## src/rtl/anim_sprite_fetch.sv

```systemverilog
// Purpose: maps VGA pixel coordinates to sprite SRAM read addresses and composites the 2x-upscaled animated sprite over the background.
// Latency: rgb_valid is asserted exactly 3 clk after the pixel_tick that produced it, and one pixel per cycle is accepted.
// Backpressure: none; the pipeline never stalls, and the VGA timing and the SRAM keep pace with pixel_tick.
module anim_sprite_fetch #(
   parameter int ADDR_WIDTH = 16,
   parameter int DATA_WIDTH = 12,
   parameter int FRAME_W    = 64,
   parameter int FRAME_H    = 40,
   parameter int NUM_FRAMES = 8,
   parameter int FRAME_HOLD = 6,
   parameter logic [DATA_WIDTH-1:0] KEY_COLOR = 12'h0F0,
   parameter logic [DATA_WIDTH-1:0] BG_COLOR  = 12'h000
) (
   input  logic                  clk,
   input  logic                  reset_n,
   input  logic                  pixel_tick,
   input  logic                  video_on,
   input  logic [9:0]            pixel_x,
   input  logic [9:0]            pixel_y,
   input  logic                  frame_start,
   input  logic                  anim_en,
   input  logic [9:0]            pos_x,
   input  logic [9:0]            pos_y,
   output logic                  sram_en,
   output logic                  sram_we,
   output logic [ADDR_WIDTH-1:0] sram_addr,
   input  logic [DATA_WIDTH-1:0] sram_data,
   output logic [DATA_WIDTH-1:0] rgb_out,
   output logic                  rgb_valid
);

   localparam int IW = (NUM_FRAMES > 1) ? $clog2(NUM_FRAMES) : 1;
   localparam int HW = (FRAME_HOLD > 1) ? $clog2(FRAME_HOLD) : 1;
   localparam logic signed [10:0]      RX_LIM   = 11'(2 * FRAME_W);
   localparam logic signed [10:0]      RY_LIM   = 11'(2 * FRAME_H);
   localparam logic [ADDR_WIDTH-1:0]   FW_A     = ADDR_WIDTH'(FRAME_W);
   localparam logic [ADDR_WIDTH-1:0]   FRAME_SZ = ADDR_WIDTH'(FRAME_W * FRAME_H);
   localparam logic [IW-1:0]           IDX_LAST = IW'(NUM_FRAMES - 1);
   localparam logic [HW-1:0]           HOLD_LAST = HW'(FRAME_HOLD - 1);

   logic [IW-1:0]         frame_idx;
   logic [HW-1:0]         hold_cnt;
   logic [ADDR_WIDTH-1:0] frame_base;

   logic signed [10:0]    rx;
   logic signed [10:0]    ry;
   logic                  in_sprite;
   logic [ADDR_WIDTH-1:0] fetch_addr;

   logic v0, s0, vo0;
   logic v1, s1, vo1;

   assign sram_we = 1'b0;

   // Sprite-relative coordinates, hit test and the stored-pixel address (each stored pixel covers 2x2 screen pixels).
   always_comb begin
      rx         = signed'({1'b0, pixel_x}) - signed'({1'b0, pos_x});
      ry         = signed'({1'b0, pixel_y}) - signed'({1'b0, pos_y});
      in_sprite  = video_on && !rx[10] && (rx < RX_LIM) && !ry[10] && (ry < RY_LIM);
      fetch_addr = frame_base
                 + ADDR_WIDTH'(ry[10:1]) * FW_A
                 + ADDR_WIDTH'(rx[10:1]);
   end

   // Stage 0: issue the SRAM read; the address is held when the pixel misses the sprite.
   always_ff @(posedge clk) begin
      if (!reset_n) begin
         sram_en   <= 1'b0;
         sram_addr <= '0;
         v0        <= 1'b0;
         s0        <= 1'b0;
         vo0       <= 1'b0;
      end else begin
         v0      <= pixel_tick;
         s0      <= pixel_tick && in_sprite;
         vo0     <= pixel_tick && video_on;
         sram_en <= pixel_tick && in_sprite;
         if (pixel_tick && in_sprite)
            sram_addr <= fetch_addr;
      end
   end

   // Stage 1: flags ride alongside the SRAM read cycle.
   always_ff @(posedge clk) begin
      if (!reset_n) begin
         v1  <= 1'b0;
         s1  <= 1'b0;
         vo1 <= 1'b0;
      end else begin
         v1  <= v0;
         s1  <= s0;
         vo1 <= vo0;
      end
   end

   // Stage 2: composite against blanking, background and the transparent key; the colour holds between pixels.
   always_ff @(posedge clk) begin
      if (!reset_n) begin
         rgb_out   <= '0;
         rgb_valid <= 1'b0;
      end else begin
         rgb_valid <= v1;
         if (v1) begin
            if (!vo1)
               rgb_out <= '0;
            else if (!s1 || sram_data == KEY_COLOR)
               rgb_out <= BG_COLOR;
            else
               rgb_out <= sram_data;
         end
      end
   end

   // Animation sequencer: frame_base steps by one frame size per advance, so no multiplier is needed.
   always_ff @(posedge clk) begin
      if (!reset_n) begin
         frame_idx  <= '0;
         frame_base <= '0;
         hold_cnt   <= '0;
      end else if (frame_start && anim_en) begin
         if (hold_cnt == HOLD_LAST) begin
            hold_cnt <= '0;
            if (frame_idx == IDX_LAST) begin
               frame_idx  <= '0;
               frame_base <= '0;
            end else begin
               frame_idx  <= frame_idx + 1'b1;
               frame_base <= frame_base + FRAME_SZ;
            end
         end else begin
            hold_cnt <= hold_cnt + 1'b1;
         end
      end
   end

endmodule

```

## config.mk

```make
export PLATFORM = asap7
export DESIGN_NAME = anim_sprite_fetch
export DESIGN_NICKNAME = d
export VERILOG_FILES = /design/src/rtl/anim_sprite_fetch.sv
export SDC_FILE = /design/constraint.sdc
export NUM_CORES = 1
export LEC_CHECK = 0
export ABC_AREA = 1
export BUFFER_PORTS_ARGS = -buffer_cell BUFx3_ASAP7_75t_R
export CORE_MARGIN = 2.5
export CORE_UTILIZATION = 52
export CORNER = BC
export CTS_CLUSTER_SIZE = 14
export DETAILED_ROUTE_END_ITERATION = 10
export PLACE_DENSITY = 0.79
export SYNTH_ARGS = -nofsm -noshare
export SYNTH_HDL_FRONTEND = slang
export SYNTH_SLANG_ARGS = --single-unit
```

## constraint.sdc

```tcl
# times in ps, capacitances in fF
create_clock -name clk -period 400 [get_ports clk]
set_clock_uncertainty 5 [all_clocks]
set_input_delay 100 -clock clk [delete_from_list [all_inputs] [get_ports clk]]
set_output_delay 100 -clock clk [all_outputs]
set_load 2 [all_outputs]
```

## After elaboration in Yosys (flattened, before gate mapping)

Cells that the tools add are included.

| word-level totals | value |
|---|---|
| output and inout port bits | 31 |
| word-level logic and storage cells | 41 |
| bits in registers | 57 |

| cells by class | value |
|---|---|
| add/subtract/negate cells | 7 |
| reductions and logical operators | 12 |
| muxes and demuxes | 5 |
| equality and inequality tests | 3 |
| magnitude comparators | 2 |

Operator list:

| cell | number |
|---|---|
| 2-to-1 mux 12 bit | 2 |
| subtractor 10 x 10 -> 11 bit | 2 |
| adder 16 x 10 -> 16 bit | 1 |
| adder 16 x 12 -> 16 bit, second input constant | 1 |
| adder 16 bit | 1 |
| 2-to-1 mux 16 bit | 1 |
| equality test 12 x 8 -> 1 bit, second input constant | 1 |
| less-than comparator 11 x 8 -> 1 bit, second input constant | 1 |
| less-than comparator 11 x 9 -> 1 bit, second input constant | 1 |
| logical AND 1 bit | 7 |
| adder 3 x 1 -> 3 bit, second input constant | 2 |
| equality test 3 bit, second input constant | 2 |
| 2-to-1 mux 3 bit | 2 |
| zero test 1 bit | 3 |
| AND reduction 2 bit | 1 |
| logical OR 1 bit | 1 |

## Logic depth before layout (Yosys ltp)

Gate-level depths: netlist of the first run.

| logic depth | value |
|---|---|
| depth in word-level cells | 7 |
| depth in mapped cells | 21 |

## Worst setup path before layout of the first run

OpenSTA, ideal clock, no wires.

| path | value |
|---|---|
| kind | input-to-reg |
| from | in pixel_x[0] |
| to | reg sram_addr[10] |
| path slack | -7.1 ps |
| stages on the path | 18 |
| data arrival time | 387.1 ps |
| path buffers | 0 |
| cell sequence | INVx2 > NAND2x2 > FAx1 > NOR2x1 > OAI21x1 > INVx2 > NAND2x2 > NAND2x1 > AND2x2 > OA22x2 > INVx1 > FAx1 > INVx1 > XOR2x2 > OAI21x1 > OA21x2 > XOR2x2 > OA21x2 |

| on the way | value |
|---|---|
| word-level cells in the longest chain between the ends | 7 |
| elaborated cells on any way between the ends | 9 |
| those cells by class | add/sub: 2; order compare: 1; reduce/logical: 6 |

Ends and longest elaborated chain:

| what | RTL line | text |
|---|---|---|
| start, declared | 18 | `input logic [9:0] pixel_x,` |
| subtractor 10 x 10 -> 11 bit (*) | 57 | `rx = signed'({1'b0, pixel_x}) - signed'({1'b0, pos_x});` |
| parallel branches: the longest is 6 deep, another holds less-than comparator 11 x 9 -> 1 bit | -- |  |
| end signal, assigned | 79 | `sram_addr <= fetch_addr;` |
| end, declared | 26 | `output logic [ADDR_WIDTH-1:0] sram_addr,` |

Every way passes the cells marked *.
A chain may end at the register's enable or synchronous reset.

## Final worst setup path of the first run

Same ends and word-level chain as after synthesis.

==> flow_metrics.env, run 1 <==
export IMPL_status="complete, no violations"
export IMPL_pwr_share_comb=0.456
export IMPL_clkSlewWorstSetupHoldPaths_ps=21
export IMPL_dr_wl_m4_um=130
export IMPL_final_cell_area_um2=74.36
export IMPL_relSlewSlack=0.7273
export IMPL_synth_cells=547
export IMPL_setup_violations=0
export IMPL_crit_fanout=4
export IMPL_power_internal_mw=0.3982
export IMPL_worst_pin_slew_ps=87.26
export IMPL_finalMaxSlewViolations=0
export IMPL_p_leak_nw=50.78
export IMPL_numCtsBuffers=5
export IMPL_fin_crit_ps=370.9
export IMPL_r2r_slack_ps=172
export IMPL_cp_data_arrival_time_ps=401
export IMPL_htree_levels=2
export IMPL_p_per_area_mw_per_mm2=8091
export IMPL_synthesis_nets=609
export IMPL_dp_cells=739
export IMPL_cts_buffer_depth=2
export IMPL_layout_common_cells="BUFx3 (126), INVx1 (110), DFFHQNx1 (48)"
export IMPL_grt_pass1_wl_um=1932
export IMPL_min_delay_start="vo0"
export IMPL_routed_wl_um=1166
export IMPL_ys_ff_latch=48
export IMPL_hold_class="reg2reg"
export IMPL_ctsResizeCount=0
export IMPL_ant_nets=0
export IMPL_maxCapViolations=0
export IMPL_core_rowCount=39
export IMPL_swShare=0.3381
export IMPL_start_util=0.5355
export IMPL_r2r_worst_path_cells=8
export IMPL_route_detailed_drc=0
export IMPL_wl_per_cell_um=1.561
export IMPL_portBuffers=87
export IMPL_synth_comb_area_leader="compound AO/OA/AOI/OAI gates"
export IMPL_synth_simple_area_share=0.2601
export IMPL_cts_tree="done"
export IMPL_critPathRequiredTime_ps=430
export IMPL_synth_xor_area_share=0.1025
export IMPL_min_to="vo1"
export IMPL_coreArea_um2=113.2
export IMPL_insertion_delay_ps=43
export IMPL_yosys_cell_types_count=38
export IMPL_diodes=0
export IMPL_power_switching_mw=0.2034
export IMPL_vias=4441
export IMPL_hold_viol=0
export IMPL_io_pins=89
export IMPL_post_cts_setup_buffer_count=0
export IMPL_vias_per_cell=5.945
export IMPL_synthToLayoutAreaGrowth_pct=22.72
export IMPL_finalNonFillerCells=747
export IMPL_syn_area_per_cell_um2=0.1108
export IMPL_final_period_utilization=0.9272
export IMPL_root_buffer="BUFx4"
export IMPL_syn_area_um2=60.59
export IMPL_drive_above_1_share=0.4036
export IMPL_r2r_start="frame_base[9]"
export IMPL_place_gp_congestion=0.5552
export IMPL_groute_usage_overall=0.05703
export IMPL_worst_setup_path_start_kind="primary input"
export IMPL_route_m3_wl_um=558
export IMPL_grt_max_degree=30
export IMPL_wl_m2_um=442
export IMPL_fp_dieArea_um2=249.5
export IMPL_mostFrequentLayoutCell="BUFx3"
export IMPL_dieHeight_um=15.79
export IMPL_drt_first_pass_iters=3
export IMPL_yosys_warnings=1
export IMPL_drt_iter0_drc=105
export IMPL_r2r_end="sram_addr[10]"
export IMPL_synth_compound_gate_area_share=0.2717
export IMPL_cts_sinks=48
export IMPL_holdPathStages=1
export IMPL_first_global_vias=4381
export IMPL_maxClockFrequency_mhz=2696
export IMPL_critPathKind="in2reg"
export IMPL_finalNetCount=730
export IMPL_die_x_um=15.79
export IMPL_irDropWorstVdd_uv=5222
export IMPL_fin_setup_tns_ps=0
export IMPL_power_share_clock=0.236
export IMPL_grt_setup_unrepaired="no"
export IMPL_cts_hold_repair_buffers=0
export IMPL_placed_area_um2=73.10
export IMPL_hpwlAfterDp_um=1049
export IMPL_ys_seq_area_frac=0.2310
export IMPL_utilization=0.6571
export IMPL_end_kind="register"
export IMPL_synth_fa_ha_area_frac=0.01564
export IMPL_grt_ovfl_total=0
export IMPL_seqPwrFrac=0.308
[registers in the layout, indices dropped and copies added, names as in the netlist]
name,count
frame_base,7
frame_idx,3
hold_cnt,3
rgb_out,12
rgb_valid,1
s0,1
s1,1
sram_addr,16
v0,1
v1,1
vo0,1
vo1,1
[worst max-delay path: stages]
cell and delay, ps:
BUFx3 11, INVx2 6, NAND2x2 8, FAx1 22, NOR2x1 14, OAI21x1 16
INVx2 10, NAND2x2 11, NAND2x2 9, AND2x2 16, OA22x2 20, INVx1 9
FAx1 32, INVx1 12, XOR2x2 32, OAI21x1 9, OA21x2 22, XOR2x2 25
OA21x2 14
[cell usage after synthesis]
cell / count / area (um^2)
XOR2x1: 4 / 0.6998
XOR2x2: 26 / 4.170
OA22x2: 1 / 0.1458
NOR2x2: 4 / 0.5832
AOI21x1: 43 / 5.016
AND2x4: 3 / 0.4374
AND3x1: 12 / 1.050
INVx1: 111 / 4.855
TIELOx1: 1 / 0.04374
DFFHQNx1: 48 / 14.00
AOI211x1: 1 / 0.1750
OR5x1: 2 / 0.2333
AO21x1: 36 / 3.149
INVx3: 4 / 0.2916
INVx2: 15 / 0.8748
NOR3x1: 4 / 0.6415
AND4x1: 1 / 0.1021
OAI21x1: 29 / 3.383
AND5x2: 1 / 0.2916
NAND2x1: 46 / 4.024
AND2x2: 21 / 1.837
AOI22x1: 2 / 0.2916
OR4x1: 1 / 0.1021
OA211x2: 13 / 1.516
OA21x2: 26 / 2.654
NOR2x1: 47 / 4.112
OR2x2: 6 / 0.5249
MAJx2: 1 / 0.1312
XNOR2x2: 4 / 0.6415
BUFx6f: 2 / 0.2916
FAx1: 4 / 0.8165
AO22x1: 1 / 0.1312
BUFx2: 9 / 0.6561
XNOR2x1: 4 / 0.6998
BUFx4f: 1 / 0.1166
BUFx3: 1 / 0.08748
NAND2x2: 7 / 1.021
NAND3x1: 5 / 0.8019
[layout make-up]
| type | count | area [um^2] |
|---|---|---|
| clock inverters | 1 | 0.07290 |
| clock buffers | 7 | 1.181 |
| fillers | 633 | 38.80 |
| multi-input cells | 355 | 39.50 |
| repair buffers | 127 | 11.17 |
| inverters | 130 | 6.124 |
| tie cells | 1 | 0.04374 |
| flip-flops and latches | 48 | 14.00 |
| well taps | 78 | 2.274 |
[metrics by stage]
step                      hold WS, ps  power, mW  worst slack, ps
after floorplan                 27.82     0.4045          -0.8030
after global placement          28.24     0.4654           -17.42
after detailed placement        28.52     0.4686           -21.20
after CTS                       28.70     0.6045            29.64
after global routing            29.67     0.6210            18.24
final                           28.59     0.6016            29.13
[worst max-delay path by stage]
stage	slack (ps)	from	end
global placement	-17	pixel_x[0]	sram_addr[10]
global route	18	pixel_x[0]	sram_addr[10]
CTS	30	pixel_x[0]	sram_addr[10]
detailed placement	-21	pixel_x[0]	sram_addr[10]
floorplan	-0.8	pos_y[0]	sram_addr[13]
finish	29	pixel_x[0]	sram_addr[10]
[power groups by stage]
stage | registers (mW) | clock network, mW | logic (mW)
detailed placement | 0.193 | 0 | 0.276
CTS | 0.186 | 0.143 | 0.276
finish | 0.186 | 0.142 | 0.274
global route | 0.186 | 0.148 | 0.287
global placement | 0.193 | 0 | 0.273
floorplan | 0.192 | 0 | 0.212
[metal layers]
metal / GRT usage / part of all wire / vias to the layer above
M3: 0.1177 / 0.48 / 187
M4: 0.02700 / 0.11 / 35
M6: 0 / 0 / 0
M5: 0.01382 / 0.029 / 2
M1: - / - / 1920
M7: 0 / 0 / -
M2: 0.1179 / 0.38 / 2297
[kinds of logic after synthesis]
| logic type | count (synthesis) |
|---|---|
| AO/OA/AOI/OAI | 152 |
| adder cells (fa/ha/maj) | 5 |
| XOR/XNOR | 38 |
| other | 1 |
| AND/OR/NAND/NOR | 160 |
| flip-flops | 48 |
| buffers and inverters | 143 |
No activity file was read; power rests on OpenSTA's default activity.
==> inputs of run 2 (changes only) <==
--- a/config.mk
+++ b/config.mk
@@ -13,6 +13,7 @@
 export CTS_CLUSTER_SIZE = 14
 export DETAILED_ROUTE_END_ITERATION = 10
 export PLACE_DENSITY = 0.79
+export REMOVE_ABC_BUFFERS = 1
 export SYNTH_ARGS = -nofsm -noshare
 export SYNTH_HDL_FRONTEND = slang
 export SYNTH_SLANG_ARGS = --single-unit
==> flow_metrics.env, run 2 (synthesis gave the netlist of run 1 again) <==
export IMPL_power_switching_mw=0.2005
export IMPL_layout_common_cells="BUFx3 (121), INVx1 (111), DFFHQNx1 (48)"
export IMPL_finalNonFillerCells=741
export IMPL_p_per_area_mw_per_mm2=7625
export IMPL_path_delay_family="compound AO/OA/AOI/OAI gates"
export IMPL_fin_hold_ws_ps=28.15
export IMPL_start_util=0.5355
export IMPL_coreArea_um2=113.2
export IMPL_regMostFlops="sram_addr"
export IMPL_clkSlewWorstSetupHoldPaths_ps=20
export IMPL_portBuffers=87
export IMPL_power_internal_mw=0.3569
export IMPL_insertion_delay_ps=44
export IMPL_relSlewSlack=0.7630
export IMPL_fin_crit_ps=379.2
export IMPL_hpwlAfterDp_um=1071
export IMPL_startpoint="pixel_x[0]"
export IMPL_critPathKind="in2reg"
export IMPL_critPathRequiredTime_ps=431
export IMPL_seqPwrFrac=0.333
export IMPL_grt_ovfl_total=0
export IMPL_place_gp_congestion=0.5447
export IMPL_drt_iter0_drc=41
export IMPL_fill_cells=646
export IMPL_post_cts_setup_buffer_count=0
export IMPL_swShare=0.3597
export IMPL_synthToLayoutAreaGrowth_pct=20.67
export IMPL_worst_setup_path_start_kind="primary input"
export IMPL_r2r_slack_ps=172
export IMPL_ctsResizeCount=0
export IMPL_die_x_um=15.79
export IMPL_htree_levels=2
export IMPL_worst_pin_slew_ps=75.85
export IMPL_dieHeight_um=15.79
export IMPL_status="complete, no violations"
export IMPL_path_buf_inv=5
export IMPL_final_period_utilization=0.9479
export IMPL_utilization=0.6462
export IMPL_wl_per_cell_um=1.598
export IMPL_grt_pass1_wl_um=1898
export IMPL_mostFrequentLayoutCell="BUFx3"
export IMPL_pwr_share_comb=0.485
export IMPL_root_buffer="BUFx4"
export IMPL_cts_tree="done"
export IMPL_p_leak_nw=49.33
export IMPL_ant_nets=0
export IMPL_io_pins=89
export IMPL_vias=4437
export IMPL_cpPeakStageDelay_ps=32
export IMPL_drive_above_1_share=0.3937
export IMPL_crit_slowest_cell="XOR2x2"
export IMPL_fp_dieArea_um2=249.5
export IMPL_end_kind="register"
export IMPL_route_detailed_drc=0
export IMPL_min_delay_start="vo0"
export IMPL_drt_first_pass_iters=4
export IMPL_setup_violations=0
export IMPL_numCtsBuffers=5
export IMPL_core_rowCount=39
export IMPL_r2r_start="frame_base[9]"
export IMPL_maxCapViolations=0
export IMPL_crit_fanout=4
export IMPL_vias_per_cell=5.988
export IMPL_grt_setup_unrepaired="no"
export IMPL_cp_data_arrival_time_ps=410
export IMPL_diodes=0
export IMPL_routed_wl_um=1184
export IMPL_irDropWorstVdd_uv=3599
export IMPL_cts_hold_repair_buffers=0
export IMPL_power_mw=0.5575
export IMPL_largest_reg_flops=16
export IMPL_power_share_clock=0.182
export IMPL_cts_sinks=48
export IMPL_hold_viol=0
export IMPL_worstPathCellList="BUFx3 -> INVx2 -> NAND2x2 -> FAx1 -> NOR2x1 -> OAI21x1 -> INVx2 -> NAND2x2 -> NAND2x1 -> AND2x2 -> OA22x2 -> INVx1 -> FAx1 -> INVx1 -> XOR2x2 -> OAI21x1 -> OA21x2 -> XOR2x2 -> OA21x2"
export IMPL_groute_usage_overall=0.05717
export IMPL_finalMaxSlewViolations=0
export IMPL_finalNetCount=724
export IMPL_cts_buffer_depth=2
export IMPL_first_global_vias=4213
export IMPL_grt_max_degree=30
export IMPL_maxClockFrequency_mhz=2637
export IMPL_reg_top3="sram_addr (16), rgb_out (12), frame_base (7)"
export IMPL_dp_cells=733
export IMPL_hold_class="reg2reg"
==> run 2: cell type report <==
class	count	area (um^2)	area share
multi-input cells	355	39.38	0.5386
flip-flops and latches	48	14.00	0.1914
repair buffers	121	10.59	0.1448
inverters	130	6.022	0.08235
well taps	78	2.274	0.03111
clock buffers	7	0.7436	0.01017
clock inverters	1	0.07290	0.0009970
tie cells	1	0.04374	0.0005982
==> run 2: power groups by stage <==
stage | logic (mW) | clock network [mW] | registers (mW)
after floorplan | 0.207 | 0 | 0.193
after global placement | 0.267 | 0 | 0.193
after detailed placement | 0.271 | 0 | 0.193
after CTS | 0.272 | 0.103 | 0.186
after global routing | 0.283 | 0.108 | 0.186
final | 0.270 | 0.102 | 0.186
==> run 2: path summary, 6_finish.rpt <==
kind	end	cells after the start
setup / recovery	sram_addr[10]	19
setup reg to reg	sram_addr[10]	8
hold reg to reg	vo1	1
hold / removal	vo1	1
==> run 2: stage by stage <==
stage	setup TNS, ps	instance area [um^2]	setup slack [ps]
after detailed placement	-175.9	72.30	-29.53
after CTS	0	73.12	21.58
after floorplan	-22.03	59.44	-7.148
final	0	73.12	20.83
after global placement	-122.1	72.30	-24.08
after global routing	0	73.12	11.68
==> run 2: per-layer routing <==
metal | up-vias | wire [um] | track usage
M7 | - | 0 | 0
M6 | 0 | 0 | 0
M5 | 0 | 45 | 0.01960
M4 | 35 | 118 | 0.02352
M3 | 194 | 554 | 0.1141
M2 | 2297 | 465 | 0.1209
M1 | 1911 | - | -
==> inputs of run 3 (changes only) <==
--- a/config.mk
+++ b/config.mk
@@ -7,12 +7,14 @@
 export LEC_CHECK = 0
 export ABC_AREA = 1
 export BUFFER_PORTS_ARGS = -buffer_cell BUFx3_ASAP7_75t_R
+export CELL_PAD_IN_SITES_DETAIL_PLACEMENT = 0
+export CELL_PAD_IN_SITES_GLOBAL_PLACEMENT = 1
 export CORE_MARGIN = 2.5
-export CORE_UTILIZATION = 52
+export CORE_UTILIZATION = 39
 export CORNER = BC
 export CTS_CLUSTER_SIZE = 14
 export DETAILED_ROUTE_END_ITERATION = 10
-export PLACE_DENSITY = 0.79
+export PLACE_DENSITY = 0.78
 export REMOVE_ABC_BUFFERS = 1
 export SYNTH_ARGS = -nofsm -noshare
 export SYNTH_HDL_FRONTEND = slang
==> flow_metrics.env, run 3 (synthesis gave the netlist of run 1 again) <==
export IMPL_cts_buffer_depth=2
export IMPL_ctsResizeCount=0
export IMPL_setup_violations=0
export IMPL_path_delay_family="compound AO/OA/AOI/OAI gates"
export IMPL_path_buf_inv=5
export IMPL_fp_dieArea_um2=305.0
export IMPL_worstPathCellList="BUFx3 -> INVx2 -> NAND2x2 -> FAx1 -> NOR2x1 -> OAI21x1 -> INVx2 -> NAND2x2 -> NAND2x1 -> AND2x2 -> OA22x2 -> INVx1 -> FAx1 -> INVx1 -> XOR2x2 -> OAI21x1 -> OA21x2 -> XOR2x2 -> OA21x2"
export IMPL_regMostFlops="sram_addr"
export IMPL_holdPathStages=1
export IMPL_p_leak_nw=49.89
export IMPL_first_global_vias=4337
export IMPL_cts_tree="done"
export IMPL_min_to="v1"
export IMPL_coreArea_um2=150.9
export IMPL_io_pins=89
export IMPL_groute_usage_overall=0.04901
export IMPL_dp_cells=751
export IMPL_maxCapViolations=0
export IMPL_relSlewSlack=0.7615
export IMPL_dieHeight_um=17.46
export IMPL_cpPeakStageDelay_ps=33
export IMPL_final_period_utilization=0.9448
export IMPL_start_util=0.4015
export IMPL_worst_setup_path_start_kind="primary input"
export IMPL_portBuffers=87
export IMPL_drt_first_pass_iters=5
export IMPL_die_x_um=17.46
export IMPL_reg_top3="sram_addr (16), rgb_out (12), frame_base (7)"
export IMPL_wl_per_cell_um=1.588
export IMPL_diodes=0
export IMPL_synthToLayoutAreaGrowth_pct=22.09
export IMPL_r2r_start="frame_base[9]"
export IMPL_finalMaxSlewViolations=0
export IMPL_critPathRequiredTime_ps=431
export IMPL_vias=4426
export IMPL_layout_common_cells="BUFx3 (127), INVx1 (111), DFFHQNx1 (48)"
export IMPL_insertion_delay_ps=44
export IMPL_r2r_slack_ps=171
export IMPL_mostFrequentLayoutCell="BUFx3"
export IMPL_grt_setup_unrepaired="no"
export IMPL_power_mw=0.5581
export IMPL_critPathKind="in2reg"
export IMPL_place_gp_congestion=0.5589
export IMPL_cp_data_arrival_time_ps=409
export IMPL_irDropWorstVdd_uv=2327
export IMPL_hold_class="reg2reg"
export IMPL_post_cts_setup_buffer_count=0
export IMPL_drive_above_1_share=0.3991
export IMPL_finalNetCount=730
export IMPL_fin_crit_ps=377.9
export IMPL_p_per_area_mw_per_mm2=7544
export IMPL_worst_pin_slew_ps=76.31
export IMPL_hpwlAfterDp_um=1088
export IMPL_r2r_worst_path_cells=8
export IMPL_min_delay_start="v0"
export IMPL_largest_reg_flops=16
export IMPL_clkSlewWorstSetupHoldPaths_ps=22
export IMPL_fin_setup_tns_ps=0
export IMPL_hold_viol=0
export IMPL_grt_pass1_wl_um=1990
export IMPL_ant_nets=0
export IMPL_routed_wl_um=1205
export IMPL_end_kind="register"
export IMPL_final_cell_area_um2=73.98
export IMPL_numCtsBuffers=5
export IMPL_route_detailed_drc=0
export IMPL_finalNonFillerCells=759
export IMPL_status="complete, no violations"
export IMPL_cts_hold_repair_buffers=0
export IMPL_root_buffer="BUFx4"
export IMPL_htree_levels=2
export IMPL_placed_area_um2=73.18
export IMPL_vias_per_cell=5.831
export IMPL_core_rowCount=45
export IMPL_grt_max_degree=30
export IMPL_maxClockFrequency_mhz=2646
export IMPL_crit_slowest_cell="XOR2x2"
export IMPL_cts_sinks=48
export IMPL_grt_ovfl_total=0
export IMPL_crit_fanout=4
export IMPL_r2r_end="sram_addr[10]"
export IMPL_drt_iter0_drc=56
==> run 3: changes by cell type in the layout (fill, tap and decap cells not counted), sizes merged <==
cell | previous run | this run
BUF | 128 | 133
INV | 131 | 132
==> run 3: per-stage QoR <==
stage               hold slack [ps]  utilization  worst slack [ps]
floorplan                     27.84            -            -7.148
global placement              28.25       0.4849            -24.97
detailed placement            28.26       0.4849            -28.02
CTS                           28.61       0.4902             23.55
global route                  29.56       0.4902             7.534
finish                        28.47       0.4902             22.09
==> run 3: layout make-up <==
cell class	count	area, um^2
tie cells	1	0.04374
flip-flops and latches	48	14.00
multi-input cells	355	39.38
clock inverters	2	0.1750
fillers	864	76.92
well taps	90	2.624
repair buffers	127	11.11
inverters	130	6.022
clock buffers	6	0.6269
==> run 3: routing by layer <==
layer | track usage | wire [um] | up-vias
M7 | 0 | 0 | -
M4 | 0.02161 | 121 | 39
M1 | - | - | 1923
M2 | 0.1080 | 503 | 2297
M5 | 0.01350 | 38 | 0
M6 | 0 | 0 | 0
M3 | 0.09475 | 541 | 167
==> run 3: worst max-delay path by stage <==
stage               endpoint  cells after the start  startpoint  slack, ps
2_1_floorplan  sram_addr[10]                     18  pixel_x[0]         -7
3_3_place_gp   sram_addr[10]                     19  pixel_x[0]        -25
3_5_place_dp   sram_addr[10]                     19  pixel_x[0]        -28
4_1_cts        sram_addr[10]                     19  pixel_x[0]         24
5_1_grt        sram_addr[15]                     21  pixel_x[0]          8
6_report       sram_addr[10]                     19  pixel_x[0]         22
==> run 3: worst register-to-register path, stage delays in order, from the launching register on <==
cell	delay (ps)
DFFHQNx1	42
INVx1	21
FAx1	38
INVx1	14
XOR2x2	33
OAI21x1	10
OA21x2	22
XOR2x2	25
OA21x2	14
==> run 3: power breakdown <==
part / switching (mW) / internal [mW] / leakage (nW) / total [mW]
clock: 0.0619 / 0.0396 / 0.598 / 0.102
combinational: 0.140 / 0.131 / 41.4 / 0.271
sequential: 0.00167 / 0.184 / 7.89 / 0.185
